<file path="config.mk">
export PLATFORM = asap7
export DESIGN_NAME = uart_tx_fifo
export DESIGN_NICKNAME = d
export VERILOG_FILES = /design/src/rtl/uart_pkg.sv /design/src/rtl/uart_tx_fifo_buf.sv /design/src/rtl/uart_tx_fifo.sv
export SDC_FILE = /design/constraint.sdc
export NUM_CORES = 1
export LEC_CHECK = 0
export BUFFER_PORTS_ARGS = -buffer_cell BUFx2_ASAP7_75t_R
export CORE_MARGIN = 1.2
export CORE_UTILIZATION = 50
export CORNER = TC
export CTS_CLUSTER_DIAMETER = 30
export CTS_CLUSTER_SIZE = 14
export DETAILED_ROUTE_END_ITERATION = 10
export PLACE_DENSITY = 0.69
export SKIP_CTS_REPAIR_TIMING = 1
export SLEW_MARGIN = 25
export SYNTH_ARGS = -nofsm -noshare
export SYNTH_HDL_FRONTEND = slang
export SYNTH_HIERARCHICAL = 1
export SYNTH_MINIMUM_KEEP_SIZE = 0
export SYNTH_SLANG_ARGS = --single-unit
</file>
<file path="constraint.sdc">
# times in ps, capacitances in fF
create_clock -name clk_i -period 715 [get_ports clk_i]
set_input_delay 71.5 -clock clk_i [delete_from_list [all_inputs] [get_ports clk_i]]
set_output_delay 71.5 -clock clk_i [all_outputs]
set_load 1 [all_outputs]
</file>
<file path="src/rtl/uart_pkg.sv">
// ============================================================================
// Module : uart_pkg
// Brief  : Shared types and constants for the UART transmitter/receiver pair.
// Rev    : 1.0  initial release
// ============================================================================
`default_nettype none

package uart_pkg;

  localparam int UART_DATA_BITS        = 8;
  localparam int UART_DEFAULT_BAUD_DIV = 868;

  typedef enum logic [2:0] {
    IDLE   = 3'd0,
    START  = 3'd1,
    DATA   = 3'd2,
    PARITY = 3'd3,
    STOP   = 3'd4
  } uart_state_e;

endpackage : uart_pkg

`default_nettype wire

</file>
<file path="src/rtl/uart_tx_fifo_buf.sv">
// ============================================================================
// Module : uart_tx_fifo_buf
// Brief  : Synchronous FIFO with push/pop, full/empty and occupancy count.
// Rev    : 1.0  initial release
// ============================================================================
`default_nettype none

module uart_tx_fifo_buf
  import uart_pkg::*;
#(
  parameter int WIDTH = UART_DATA_BITS,
  parameter int DEPTH = 8,
  localparam int AW   = $clog2(DEPTH)
) (
  input  logic             clk_i,
  input  logic             srst_n_i,
  input  logic             push_i,
  input  logic [WIDTH-1:0] wdata_i,
  input  logic             pop_i,
  output logic [WIDTH-1:0] rdata_o,
  output logic             full_o,
  output logic             empty_o,
  output logic [AW:0]      count_o
);

  logic [WIDTH-1:0] mem_q [DEPTH];
  logic [WIDTH-1:0] mem_d [DEPTH];
  logic [AW-1:0]    wr_ptr_q, wr_ptr_d;
  logic [AW-1:0]    rd_ptr_q, rd_ptr_d;
  logic [AW:0]      count_q, count_d;
  logic             do_push, do_pop;

  assign full_o  = (count_q == (AW+1)'(DEPTH));
  assign empty_o = (count_q == '0);
  assign count_o = count_q;
  assign rdata_o = mem_q[rd_ptr_q];

  assign do_push = push_i && !full_o;
  assign do_pop  = pop_i && !empty_o;

  // Pointers are exactly AW bits wide, so wrap-around is free for power-of-two depths.
  always_comb begin
    mem_d    = mem_q;
    wr_ptr_d = wr_ptr_q + AW'(do_push);
    rd_ptr_d = rd_ptr_q + AW'(do_pop);
    count_d  = count_q + (AW+1)'(do_push) - (AW+1)'(do_pop);
    if (do_push) begin
      mem_d[wr_ptr_q] = wdata_i;
    end
  end

  always_ff @(posedge clk_i) begin
    if (!srst_n_i) begin
      wr_ptr_q <= '0;
      rd_ptr_q <= '0;
      count_q  <= '0;
    end else begin
      wr_ptr_q <= wr_ptr_d;
      rd_ptr_q <= rd_ptr_d;
      count_q  <= count_d;
    end
  end

  always_ff @(posedge clk_i) begin
    mem_q <= mem_d;
  end

endmodule : uart_tx_fifo_buf

`default_nettype wire

</file>
<file path="src/rtl/uart_tx_fifo.sv">
// ============================================================================
// Module : uart_tx_fifo
// Brief  : Buffered 8N1 UART transmitter; optional even parity when the
//          macro UART_TX_PARITY_EN is defined.
// Rev    : 1.0  initial release
// ============================================================================
`default_nettype none

module uart_tx_fifo
  import uart_pkg::*;
#(
  parameter int BAUD_DIV   = UART_DEFAULT_BAUD_DIV,
  parameter int FIFO_DEPTH = 8,
  parameter int STOP_BITS  = 1
) (
  input  logic                          clk_i,
  input  logic                          srst_n_i,
  input  logic [UART_DATA_BITS-1:0]     data_i,
  input  logic                          valid_i,
  output logic                          ready_o,
  output logic                          tx_o,
  output logic                          busy_o,
  output logic [$clog2(FIFO_DEPTH):0]   fifo_count_o
);

  localparam logic [15:0] BAUD_LOAD = 16'(BAUD_DIV - 1);
  localparam logic [2:0]  LAST_STOP = 3'(STOP_BITS - 1);

  uart_state_e                state_q, state_d;
  logic [15:0]                baud_q, baud_d;
  logic [2:0]                 bit_cnt_q, bit_cnt_d;
  logic [UART_DATA_BITS-1:0]  sreg_q, sreg_d;
  logic                       tx_q, tx_d;
`ifdef UART_TX_PARITY_EN
  logic                       parity_q, parity_d;
`endif

  logic                       fifo_full, fifo_empty, fifo_push, fifo_pop;
  logic [UART_DATA_BITS-1:0]  fifo_rdata;
  logic                       baud_tick;

  assign fifo_push = valid_i && ready_o && srst_n_i;
  assign ready_o   = !fifo_full;
  assign busy_o    = (state_q != IDLE) || !fifo_empty;
  assign tx_o      = tx_q;
  assign baud_tick = (baud_q == 16'd0);

  uart_tx_fifo_buf #(
    .WIDTH (UART_DATA_BITS),
    .DEPTH (FIFO_DEPTH)
  ) u_buf (
    .clk_i    (clk_i),
    .srst_n_i (srst_n_i),
    .push_i   (fifo_push),
    .wdata_i  (data_i),
    .pop_i    (fifo_pop),
    .rdata_o  (fifo_rdata),
    .full_o   (fifo_full),
    .empty_o  (fifo_empty),
    .count_o  (fifo_count_o)
  );

  // tx_d reflects the current state; registering it gives a glitch-free line.
  always_comb begin
    state_d   = state_q;
    baud_d    = baud_tick ? baud_q : baud_q - 16'd1;
    bit_cnt_d = bit_cnt_q;
    sreg_d    = sreg_q;
    tx_d      = 1'b1;
    fifo_pop  = 1'b0;
`ifdef UART_TX_PARITY_EN
    parity_d  = parity_q;
`endif
    case (state_q)
      IDLE: begin
        baud_d = 16'd0;
        if (!fifo_empty) begin
          fifo_pop = 1'b1;
          sreg_d   = fifo_rdata;
`ifdef UART_TX_PARITY_EN
          parity_d = ^fifo_rdata;
`endif
          state_d  = START;
          baud_d   = BAUD_LOAD;
        end
      end
      START: begin
        tx_d = 1'b0;
        if (baud_tick) begin
          state_d   = DATA;
          baud_d    = BAUD_LOAD;
          bit_cnt_d = 3'd0;
        end
      end
      DATA: begin
        tx_d = sreg_q[0];
        if (baud_tick) begin
          sreg_d    = sreg_q >> 1;
          baud_d    = BAUD_LOAD;
          bit_cnt_d = bit_cnt_q + 3'd1;
          if (bit_cnt_q == 3'd7) begin
            bit_cnt_d = 3'd0;
`ifdef UART_TX_PARITY_EN
            state_d   = PARITY;
`else
            state_d   = STOP;
`endif
          end
        end
      end
`ifdef UART_TX_PARITY_EN
      PARITY: begin
        tx_d = parity_q;
        if (baud_tick) begin
          state_d   = STOP;
          baud_d    = BAUD_LOAD;
          bit_cnt_d = 3'd0;
        end
      end
`endif
      STOP: begin
        tx_d = 1'b1;
        if (baud_tick) begin
          baud_d    = BAUD_LOAD;
          bit_cnt_d = bit_cnt_q + 3'd1;
          if (bit_cnt_q == LAST_STOP) begin
            bit_cnt_d = 3'd0;
            // Refill on the last stop cycle so the next start bit follows with no gap.
            if (!fifo_empty) begin
              fifo_pop = 1'b1;
              sreg_d   = fifo_rdata;
`ifdef UART_TX_PARITY_EN
              parity_d = ^fifo_rdata;
`endif
              state_d  = START;
            end else begin
              state_d  = IDLE;
              baud_d   = 16'd0;
            end
          end
        end
      end
      default: begin
        state_d = IDLE;
        baud_d  = 16'd0;
      end
    endcase
  end

  always_ff @(posedge clk_i) begin
    if (!srst_n_i) begin
      state_q   <= IDLE;
      baud_q    <= 16'd0;
      bit_cnt_q <= 3'd0;
      sreg_q    <= '0;
      tx_q      <= 1'b1;
`ifdef UART_TX_PARITY_EN
      parity_q  <= 1'b0;
`endif
    end else begin
      state_q   <= state_d;
      baud_q    <= baud_d;
      bit_cnt_q <= bit_cnt_d;
      sreg_q    <= sreg_d;
      tx_q      <= tx_d;
`ifdef UART_TX_PARITY_EN
      parity_q  <= parity_d;
`endif
    end
  end

endmodule : uart_tx_fifo

`default_nettype wire
</file>
; After elaboration in Yosys (flattened, before gate mapping)
; Index checks and enable logic that the tools add are counted.
[word_totals]
regBits = 105
in_bits = 11
out_inout_bits = 7
wordCells = 92
[op_classes]
add_sub_neg = 6
magnitude_cmp = 3
eq_ne = 11
mux = 35
bitwise = 2
n_reduce_logical = 19
[op_table]
columns = operator, count
row1 = 64-bit bitwise mux, 1
row2 = 8-bit two-way mux, 7
row3 = 16-bit two-way mux, 3
row4 = 16-bit one-hot mux with 3 select lines, 1
row5 = 3-bit two-way mux, 11
row6 = 8-bit binary-select mux with 3-bit select, 1
row7 = 8-bit demux with 3-bit select, 1
row8 = 8-bit one-hot mux with 3 select lines, 1
row9 = 16-bit logical NOT, 1
row10 = 16-bit by 1-bit subtractor with 16-bit output (second input constant), 1
row11 = 2-bit inequality test (second input constant), 6
row12 = 3-bit one-hot mux with 4 select lines, 1
row13 = 10-bit two-way mux, 1
row14 = 3-bit one-hot mux with 3 select lines, 1
row15 = 3-bit nonzero test, 3
row16 = 4-bit greater-or-equal comparator (second input constant), 2
row17 = 3-bit NOT with 4-bit output, 2
row18 = 4-bit AND reduction, 2
row19 = 3-bit by 1-bit adder with 3-bit output, 2
row20 = 3-bit == test (second input constant), 2
row21 = 3-bit logical NOT, 2
row22 = 6-bit AND reduction, 1
row23 = 1-bit logical AND, 5
row24 = 4-bit by 1-bit adder with 4-bit output, 1
row25 = 12 further kinds, 17

; Depth between registers and ports, before layout
; Gate-level depths: netlist (run 1).
[depth]
depth_word = 8
depth_mapped = 14

; Cells and area by module
; The synthesis (run 1) kept the hierarchy.
[by_module_without_submodules]
columns = module, n_inst, cells_per_inst, area_per_inst_um2
row1 = uart_tx_fifo_buf, 1, 450, 54.383
row2 = uart_tx_fifo, 1, 186, 24.174

; Least setup slack after synthesis (run 1)
; Ideal clock, no wire load.
[synth_timing]
path_type = reg2reg
startpoint = reg u_buf.count_q[1] (netlist: u_buf/count_o[1])
endpoint = reg u_buf.count_q[2] (netlist: u_buf/count_o[2])
t_arrival_ps = 419.1
t_required_ps = 697.7
setup_slack_ps = 278.6
stages_incl_launch_ff = 14
synth_period_minus_slack_ps = 436.4
path_cell_list = DFFHQNx1 -> AND3x4 -> AND2x2 -> INVx1 -> AND3x1 -> BUFx3 -> INVx1 -> AO21x2 -> BUFx2 -> AND3x1 -> FAx1 -> XNOR2x2 -> XNOR2x2 -> AND2x2
[synth_via]
elab_chain_len = 7
elab_cells_between_ends = 14
classes_between = add/sub (2) / eq/ne (1) / mux (4) / reduce/logical (7)
[synth_rtl]
columns = element, line
row1 = from (decl), uart_tx_fifo_buf.sv:30  ; logic [AW:0] count_q, count_d;
row2 = from (signal assigned), uart_tx_fifo_buf.sv:60  ; count_q <= count_d;
row3 = 4-bit == test, uart_tx_fifo_buf.sv:33  ; assign full_o = (count_q == (AW+1)'(DEPTH));
row4 = net fifo_full, uart_tx_fifo.sv:38  ; logic fifo_full, fifo_empty, fifo_push, fifo_pop;
row5 = 1-bit logical NOT, uart_tx_fifo.sv:43  ; assign ready_o = !fifo_full;
row6 = net ready_o, uart_tx_fifo.sv:20  ; output logic ready_o,
row7 = 1-bit logical AND (2 in a row), uart_tx_fifo.sv:42  ; assign fifo_push = valid_i && ready_o && srst_n_i;
row8 = net fifo_push, uart_tx_fifo.sv:38
row9 = 1-bit logical AND, uart_tx_fifo_buf.sv:38  ; assign do_push = push_i && !full_o;
row10 = 4-bit by 1-bit adder with 4-bit output, uart_tx_fifo_buf.sv:46  ; count_d = count_q + (AW+1)'(do_push) - (AW+1)'(do_pop);
row11 = 4-bit by 1-bit subtractor with 4-bit output, uart_tx_fifo_buf.sv:46
; The timed path passes the listed nets, and every way through them passes these cells.
; A chain may end at the register's enable or synchronous reset.

; Worst setup path after layout (run 1)
[layout_timing]
startpoint = reg u_buf.count_q[0] (netlist: u_buf/count_o[0])
endpoint = reg u_buf.count_q[2] (netlist: u_buf/count_o[2])
[layout_via]
elab_chain_len = 7
elab_cells_between_ends = 14
classes_between = add/sub (2) / eq/ne (1) / mux (4) / reduce/logical (7)
[layout_rtl]
columns = element, line
row1 = 4-bit == test, uart_tx_fifo_buf.sv:33
row2 = net fifo_full, uart_tx_fifo.sv:38
row3 = 1-bit logical NOT, uart_tx_fifo.sv:43
row4 = 1-bit logical AND (2 in a row), uart_tx_fifo.sv:42
row5 = net fifo_push, uart_tx_fifo.sv:38
row6 = 1-bit logical AND, uart_tx_fifo_buf.sv:38
row7 = 4-bit by 1-bit adder with 4-bit output, uart_tx_fifo_buf.sv:46
row8 = 4-bit by 1-bit subtractor with 4-bit output, uart_tx_fifo_buf.sv:46
; The timed path passes the listed nets, and every way through them passes these cells.

==> impl_metrics.env, run 1 <==
export IMPL_synth_ff_type="DFFHQNx1"
export IMPL_synthSimpleGateAreaFrac_pct=24.5
export IMPL_fin_cells=721
export IMPL_cts_sinks=105
export IMPL_hold_path_class="input pin to register"
export IMPL_cts_made_buffers=9
export IMPL_die_x_um=14.9
export IMPL_max_cap_viol_count=0
export IMPL_crit_path_end_kind="register"
export IMPL_setup_tns_final_ps=0
export IMPL_drv_slew=0
export IMPL_finalSetupViolCount=0
export IMPL_clock_path_buffers=2
export IMPL_hold_viol=0
export IMPL_synth_comb_area_leader="simple AND/OR/NAND/NOR gates"
export IMPL_reg2reg_setup_slack_ps=244
export IMPL_cpPeakStageDelay_ps=91
export IMPL_fin_ws_ps=244
export IMPL_cp_slowest_cell="DFFHQNx1"
export IMPL_initial_core_util_pct=51.8
export IMPL_firstDrtPassIters=4
export IMPL_grt_max_degree=44
export IMPL_fp_dieH_um=14.9
export IMPL_ir_worst_vdd_uv=2130
export IMPL_synth_xor_xnor_area_share_pct=2.49
export IMPL_ant_nets=0
export IMPL_gp_congestion=0.591
export IMPL_critPathTopFamily="simple AND/OR/NAND/NOR gates"
export IMPL_worst_slew_pin_slew_ps=161
export IMPL_drc_errors=0
export IMPL_finalCritPeriodShare_pct=65.8
export IMPL_grt_pass1_wl_um=2330
export IMPL_cts_htree_levels=3
export IMPL_hpwlAfterDp_um=981
export IMPL_antenna_cells=0
export IMPL_synthArstFlopShare_pct=0
export IMPL_synth_nets=648
export IMPL_first_global_vias=4828
export IMPL_overflow=0
export IMPL_p_leak_nw=76.0
export IMPL_status="complete, no violations"
export IMPL_io_buffers=17
export IMPL_viasPerCell=7.48
export IMPL_ys_types=38
export IMPL_relSlewSlack_pct=49.6
export IMPL_area_growth_syn_to_layout_pct=4.47
export IMPL_clock_latency_ps=69
export IMPL_track_usage_pct=7.96
export IMPL_rsz0062_at_grt="false"
export IMPL_cts_root_buf="BUFx4"
export IMPL_worstSetupPathType="register to register"
export IMPL_synth_compound_area_share_pct=24.3
export IMPL_layout_common_cells="DFFHQNx1 (105), INVx1 (86), AO21x1 (64)"
export IMPL_startpoint_type="register"
export IMPL_synth_yosys_warnings=33
export IMPL_wl_per_cell_um=2.02
export IMPL_synth_adder_area_share_pct=0.427
export IMPL_ys_ff_latch=105
export IMPL_drive_gt1_share_pct=30.6
export IMPL_placed_cells=703
export IMPL_period_needed_ps=471
export IMPL_clk_pin_slew_ps=34
export IMPL_drt_iter0_markers=117
export IMPL_fmax_mhz=2120
export IMPL_critPathMaxFanout=13
export IMPL_cp_required_ps=772
export IMPL_netlist_area_um2=78.6
export IMPL_dieArea_um2=223
export IMPL_crit_chain="AND3x4 -> AND2x2 -> INVx1 -> AND3x1 -> INVx1 -> AO21x2 -> AND3x1 -> FAx1 -> XNOR2x2 -> XNOR2x2 -> AND2x2"
export IMPL_p_per_area_nw_per_um2=8260
export IMPL_avgSynthCellArea_um2=0.124
export IMPL_via_count=5393
export IMPL_arrival_ps=528
export IMPL_rows=45
export IMPL_clock_skew_ps=6.39
export IMPL_num_io_pins=18
export IMPL_mostFrequentLayoutCell="DFFHQNx1"
export IMPL_post_place_ws_ps=251
export IMPL_ys_seq_area_share_pct=39.0
export IMPL_totalWireLength_um=1460
export IMPL_core_um2=152
export IMPL_final_util_pct=54.2
export IMPL_nets=638
export IMPL_cp_buffers_inverters=2
export IMPL_cts_tree="built"
export IMPL_syn_inst=636
[cell usage after synthesis, drive strengths merged (3+ instances only)]
master	n	area share [%]
BUF	42	4.5
AO21	86	10
AND4	28	3.7
OAI21	3	0.45
OA211	35	5.2
AND5	7	1.5
OA21	49	6.4
OR4	3	0.43
AOI21	10	1.5
INV	87	4.9
AND2	23	2.7
NAND2	41	4.6
OR3	29	3.2
OR2	3	0.33
DFFHQN	105	39
NOR2	20	2.3
AND3	44	5.0
XNOR2	10	2.1
[metal layers]
layer	part of all wire (%)	track usage, %	wire (um)	up-vias
M7	0	0	0	-
M6	0	0	0	0
M5	1.4	1.73	21	0
M4	7.8	2.52	113	25
M3	49	16.0	721	248
M2	41	18.3	601	2972
M1	-	-	-	2148
[power breakdown]
part           internal (mW)  total [mW]  switching [mW]
combinational          0.156       0.302           0.146
clock                 0.0547       0.118          0.0631
sequential             0.230       0.258          0.0286
total                  0.440       0.678           0.238
[state kept, by name, indices dropped and copies added (netlist names)]
signal          count
baud_q             16
bit_cnt_q           3
sreg_q              8
state_q             3
tx_o                1
u_buf/count_o       4
u_buf/mem_q        64
u_buf/rd_ptr_q      3
u_buf/wr_ptr_q      3
[through the flow]
stage / instance area, um2 / hold WS, ps / power, mW
after floorplan: 78.6 / 63.2 / 0.548
after global placement: 79.1 / 64.6 / 0.563
after detailed placement: 79.1 / 64.8 / 0.567
after CTS: 81.8 / 30.8 / 0.679
after global routing: 82.1 / 28.4 / 0.703
final: 82.1 / 32.3 / 0.678
[area by class of cell]
class	count	area, um2
tap	90	2.62
fill	791	69.5
clock buffer	11	1.79
sequential	105	30.6
timing repair buffer	21	1.71
multi-input combinational	402	40.6
inverter	87	3.82
clock inverter	5	0.889
[logic make-up (layout without fill, tap and decap cells)]
family,after synthesis,count (layout)
flip-flops,105,105
XOR/XNOR,12,12
AO/OA/AOI/OAI,187,187
adder cells (fa/ha/maj),2,2
AND/OR/NAND/NOR,201,201
buffers and inverters,129,124
[final timing paths]
kind | depth (start not counted) | startpoint | endpoint
setup / recovery | 11 | u_buf/count_o[0]$_SDFF_PN0_ | u_buf/count_o[2]$_SDFF_PN0_
hold / removal | 2 | data_i[5] | u_buf/mem_q[61]$_DFFE_PP_
setup reg to reg | 11 | u_buf/count_o[0]$_SDFF_PN0_ | u_buf/count_o[2]$_SDFF_PN0_
hold reg to reg | 2 | u_buf/mem_q[35]$_DFFE_PP_ | u_buf/mem_q[35]$_DFFE_PP_
Note: power is estimated with default switching activity, not from simulation.
==> run 2, diff against run 1 <==
==> constraint.sdc (replaced) <==
# times in ps, capacitances in fF
create_clock -name clk_i -period 460 [get_ports clk_i]
set_input_delay 46 -clock clk_i [delete_from_list [all_inputs] [get_ports clk_i]]
set_output_delay 46 -clock clk_i [all_outputs]
set_load 1 [all_outputs]
==> impl_metrics.env, run 2 (synthesis gave the netlist of run 1 again) <==
export IMPL_max_cap_viol_count=0
export IMPL_wl_m4_um=100
export IMPL_crit_chain="AND3x4 -> AND2x2 -> INVx1 -> AND3x1 -> INVx1 -> AO21x2 -> AND3x1 -> FAx1 -> XNOR2x2 -> XNOR2x2 -> AND2x2"
export IMPL_worstRegToRegCells=11
export IMPL_wl_m2_um=620
export IMPL_reg2reg_setup_slack_ps=26
export IMPL_hold_viol=0
export IMPL_first_global_vias=4937
export IMPL_cp_slowest_cell="DFFHQNx1"
export IMPL_largest_register_ffs=64
export IMPL_fin_ws_ps=26.1
export IMPL_finalSetupViolCount=0
export IMPL_rows=45
export IMPL_via_count=5413
export IMPL_crit_path_end_kind="register"
export IMPL_overflow=0
export IMPL_cts_root_buf="BUFx4"
export IMPL_mostFrequentLayoutCell="DFFHQNx1"
export IMPL_initial_core_util_pct=51.8
export IMPL_totalWireLength_um=1480
export IMPL_relSlewSlack_pct=49.2
export IMPL_fp_dieH_um=14.9
export IMPL_cp_required_ps=516
export IMPL_holdPathEnd="u_buf/mem_q[56]$_DFFE_PP_"
export IMPL_rsz0062_at_grt="false"
export IMPL_fmax_mhz=2300
export IMPL_cts_made_buffers=9
export IMPL_whs_path_depth=2
export IMPL_dieArea_um2=223
export IMPL_finalCritPeriodShare_pct=94.3
export IMPL_status="complete, no violations"
export IMPL_setup_tns_final_ps=0
export IMPL_cts_htree_levels=3
export IMPL_drv_slew=0
export IMPL_firstDrtPassIters=4
export IMPL_arrival_ps=490
export IMPL_top_regs="u_buf/mem_q: 64 flops, baud_q: 16 flops, sreg_q: 8 flops"
export IMPL_hpwlAfterDp_um=1010
export IMPL_worst_slew_pin_slew_ps=162
export IMPL_clock_path_buffers=2
export IMPL_clk_pin_slew_ps=33
export IMPL_p_per_area_nw_per_um2=13000
export IMPL_p_leak_nw=76.4
export IMPL_nets=643
export IMPL_hold_start="data_i[0]"
export IMPL_cts_tree="built"
export IMPL_viasPerCell=7.46
export IMPL_cpPeakStageDelay_ps=92
export IMPL_drive_gt1_share_pct=31.1
export IMPL_die_x_um=14.9
export IMPL_drc_errors=0
export IMPL_r2r_end="u_buf/count_o[2]$_SDFF_PN0_"
export IMPL_wl_per_cell_um=2.04
export IMPL_area_growth_syn_to_layout_pct=4.45
export IMPL_ir_worst_vdd_uv=3810
export IMPL_track_usage_pct=8.12
export IMPL_drt_iter0_markers=119
export IMPL_worstSetupPathType="register to register"
export IMPL_critPathMaxFanout=13
export IMPL_grt_max_degree=44
export IMPL_clock_latency_ps=69
export IMPL_antenna_cells=0
export IMPL_num_io_pins=18
export IMPL_r2r_start="u_buf/count_o[0]$_SDFF_PN0_"
export IMPL_cts_sinks=105
export IMPL_fin_cells=726
export IMPL_clock_skew_ps=6.71
export IMPL_largest_register="u_buf/mem_q"
export IMPL_grt_pass1_wl_um=2400
export IMPL_post_place_ws_ps=31.0
export IMPL_hold_path_class="input pin to register"
export IMPL_io_buffers=17
export IMPL_layout_common_cells="DFFHQNx1 (105), INVx1 (86), AO21x1 (64)"
export IMPL_placed_cells=710
export IMPL_m3_length_um=739
export IMPL_core_um2=152
export IMPL_ant_nets=0
export IMPL_gp_congestion=0.576
export IMPL_fillers=797
export IMPL_startpoint_type="register"
export IMPL_period_needed_ps=434
-- run 2: changes by cell type in the layout (fill, tap and decap cells not counted), sizes merged --
cell / previous run / this run
BUF: 32 / 38
CKINVDC: 2 / 0
INV: 90 / 91
-- run 2: per-stage QoR --
stage	util, %	instance area (um2)	hold slack (ps)	total power, mW
4_1_cts	54.1	82.1	5.97	1.07
6_report	54.1	82.1	8.66	1.07
3_3_place_gp	52.6	79.7	64.6	0.884
5_1_grt	54.1	82.1	4.56	1.10
3_5_place_dp	52.6	79.7	64.9	0.890
2_1_floorplan	-	78.6	56.8	0.852
-- run 2: worst max-delay path by stage --
stage	start	end	slack [ps]	cells past startpoint
after global placement	u_buf/count_o[0]$_SDFF_PN0_	u_buf/count_o[2]$_SDFF_PN0_	39	11
final	u_buf/count_o[0]$_SDFF_PN0_	u_buf/count_o[2]$_SDFF_PN0_	26	11
after CTS	u_buf/count_o[0]$_SDFF_PN0_	u_buf/count_o[2]$_SDFF_PN0_	29	11
after global routing	u_buf/count_o[0]$_SDFF_PN0_	u_buf/count_o[2]$_SDFF_PN0_	17	11
after floorplan	u_buf/count_o[1]$_SDFF_PN0_	u_buf/count_o[2]$_SDFF_PN0_	24	13
after detailed placement	u_buf/count_o[0]$_SDFF_PN0_	u_buf/count_o[2]$_SDFF_PN0_	31	11
-- run 2: critical path: cells and delay by family, from the launching register on --
family,cells,cell delay (ps)
compound gates,1,47
xor+xnor,2,69
fa+ha+maj,1,28
buf+inv,2,31
flops,1,92
simple gates,5,152
-- run 2: report_power, final --
part | internal (mW) | leakage (nW) | switching, mW
Sequential | 0.357 | 23.4 | 0.0432
Combinational | 0.249 | 49.8 | 0.231
Clock | 0.0885 | 3.21 | 0.0976
-- run 2: cell type report --
type | count | area, um2 | area share, %
clock buffers | 12 | 1.91 | 2.33
clock inverters | 4 | 0.437 | 0.533
multi-input cells | 402 | 40.6 | 49.5
well taps | 90 | 2.62 | 3.20
repair buffers | 26 | 2.03 | 2.47
inverters | 87 | 3.82 | 4.66
flip-flops and latches | 105 | 30.6 | 37.3
-- run 2: layer usage --
layer	up-vias	GRT usage, %	part of all wire, %
M4	23	1.82	6.7
M3	271	16.3	50
M6	0	0	0
M7	-	0	0
M5	0	1.77	1.7
M2	2960	19.4	42
M1	2159	-	-
==> run 3, diff against run 2 <==
--- a/config.mk
+++ b/config.mk
@@ -7,12 +7,12 @@
 export LEC_CHECK = 0
 export BUFFER_PORTS_ARGS = -buffer_cell BUFx2_ASAP7_75t_R
 export CORE_MARGIN = 1.2
-export CORE_UTILIZATION = 50
+export CORE_UTILIZATION = 62
 export CORNER = TC
 export CTS_CLUSTER_DIAMETER = 30
 export CTS_CLUSTER_SIZE = 14
 export DETAILED_ROUTE_END_ITERATION = 10
-export PLACE_DENSITY = 0.69
+export PLACE_DENSITY = 0.82
 export SKIP_CTS_REPAIR_TIMING = 1
 export SLEW_MARGIN = 25
 export SYNTH_ARGS = -nofsm -noshare
@@ -20,3 +20,4 @@
 export SYNTH_HIERARCHICAL = 1
 export SYNTH_MINIMUM_KEEP_SIZE = 0
 export SYNTH_SLANG_ARGS = --single-unit
+export TNS_END_PERCENT = 1
==> impl_metrics.env, run 3 (synthesis gave the netlist of run 1 again) <==
export IMPL_fin_cells=717
export IMPL_worstSetupPathType="register to register"
export IMPL_holdWs_ps=9.09
export IMPL_largest_register_ffs=64
export IMPL_critPathMaxFanout=13
export IMPL_top_regs="u_buf/mem_q: 64 flops, baud_q: 16 flops, sreg_q: 8 flops"
export IMPL_cts_sinks=105
export IMPL_layout_common_cells="DFFHQNx1 (105), INVx1 (86), AO21x1 (64)"
export IMPL_startpoint="u_buf/count_o[1]$_SDFF_PN0_"
export IMPL_grt_pass1_wl_um=2330
export IMPL_placed_cells=701
export IMPL_startpoint_type="register"
export IMPL_cts_made_buffers=9
export IMPL_antenna_cells=0
export IMPL_wl_per_cell_um=2.00
export IMPL_cts_tree="built"
export IMPL_max_cap_viol_count=0
export IMPL_fp_dieH_um=13.7
export IMPL_relSlewSlack_pct=49.9
export IMPL_power_switching_mw=0.367
export IMPL_arrival_ps=473
export IMPL_via_count=5435
export IMPL_drive_gt1_share_pct=31.0
export IMPL_hold_path_class="input pin to register"
export IMPL_seqPwrFrac_pct=37.1
export IMPL_status="complete, no violations"
export IMPL_clock_skew_ps=5.12
export IMPL_mostFrequentLayoutCell="DFFHQNx1"
export IMPL_track_usage_pct=9.68
export IMPL_io_buffers=17
export IMPL_cts_htree_levels=3
export IMPL_finalCritPeriodShare_pct=90.6
export IMPL_hold_viol=0
export IMPL_firstDrtPassIters=3
export IMPL_rows=41
export IMPL_period_needed_ps=417
export IMPL_first_global_vias=4972
export IMPL_cts_root_buf="BUFx4"
export IMPL_worst_slew_pin_slew_ps=160
export IMPL_cp_required_ps=517
export IMPL_crit_path_end_kind="register"
export IMPL_finalPower_mw=1.07
export IMPL_totalWireLength_um=1430
export IMPL_p_per_area_nw_per_um2=13100
export IMPL_drc_errors=0
export IMPL_p_int_mw=0.707
export IMPL_viasPerCell=7.58
export IMPL_core_um2=124
export IMPL_grt_max_degree=44
export IMPL_nets=642
export IMPL_finalSetupViolCount=0
export IMPL_gp_congestion=0.581
export IMPL_overflow=0
export IMPL_r2r_start="u_buf/count_o[1]$_SDFF_PN0_"
export IMPL_setup_tns_final_ps=0
export IMPL_fmax_mhz=2400
export IMPL_post_place_ws_ps=46.4
export IMPL_ant_nets=0
export IMPL_rsz0062_at_grt="false"
export IMPL_p_leak_nw=76.6
export IMPL_power_frac_comb_pct=44.5
export IMPL_reg2reg_setup_slack_ps=43
export IMPL_drt_iter0_markers=100
export IMPL_ir_worst_vdd_uv=9500
export IMPL_switching_share_pct=34.1
export IMPL_area_growth_syn_to_layout_pct=4.29
export IMPL_fin_ws_ps=43.2
export IMPL_num_io_pins=18
export IMPL_dieArea_um2=186
export IMPL_initial_core_util_pct=63.5
export IMPL_clk_pin_slew_ps=32
export IMPL_clockPowerShare_pct=18.4
export IMPL_clock_latency_ps=68
export IMPL_hold_start="data_i[3]"
export IMPL_clock_path_buffers=2
export IMPL_die_x_um=13.7
export IMPL_hpwlAfterDp_um=984
export IMPL_largest_register="u_buf/mem_q"
export IMPL_drv_slew=0
==> run 3: changes by cell type in the layout (fill, tap and decap cells not counted), sizes merged <==
cell  change
BUF       +1
INV       -2
==> run 3: area by class of cell <==
class / count / area, um2
fill: 625 / 41.8
multi-input combinational: 402 / 40.6
clock inverter: 2 / 0.219
timing repair buffer: 25 / 1.94
clock buffer: 14 / 2.32
tap: 82 / 2.39
inverter: 87 / 3.82
sequential: 105 / 30.6
==> run 3: routing by layer <==
metal / wire [um] / global-route usage (%)
M7: 0 / 0
M2: 539 / 21.1
M6: 0 / 0
M4: 103 / 1.97
M5: 38 / 3.00
M3: 751 / 20.9
==> run 3: critical path, cell delays in order, from the launching register on <==
cell      delay, ps
DFFHQNx1         81
AND3x4           48
AND2x2           21
INVx1            10
AND3x1           29
INVx1            22
AO21x2           47
AND3x1           31
FAx1             27
XNOR2x2          41
XNOR2x2          28
AND2x2           19
==> run 3: worst paths after layout <==
| kind | to | cells past startpoint |
|---|---|---|
| hold / removal | u_buf/mem_q[59]$_DFFE_PP_ | 2 |
| hold reg to reg | tx_o$_SDFF_PN1_ | 2 |
| setup reg to reg | u_buf/count_o[2]$_SDFF_PN0_ | 11 |
| setup / recovery | u_buf/count_o[2]$_SDFF_PN0_ | 11 |
==> run 3: power groups by stage <==
stage,Clock [mW],Combinational (mW),Sequential (mW)
after global routing,0.206,0.498,0.402
final,0.197,0.478,0.398
after floorplan,0,0.452,0.400
after detailed placement,0,0.472,0.411
after CTS,0.198,0.476,0.398
after global placement,0,0.468,0.410
==> run 3: through the flow <==
step / util, % / area (um2)
2_1_floorplan: - / 78.6
3_3_place_gp: 64.2 / 79.4
3_5_place_dp: 64.2 / 79.4
4_1_cts: 66.2 / 81.9
5_1_grt: 66.2 / 81.9
6_report: 66.2 / 81.9
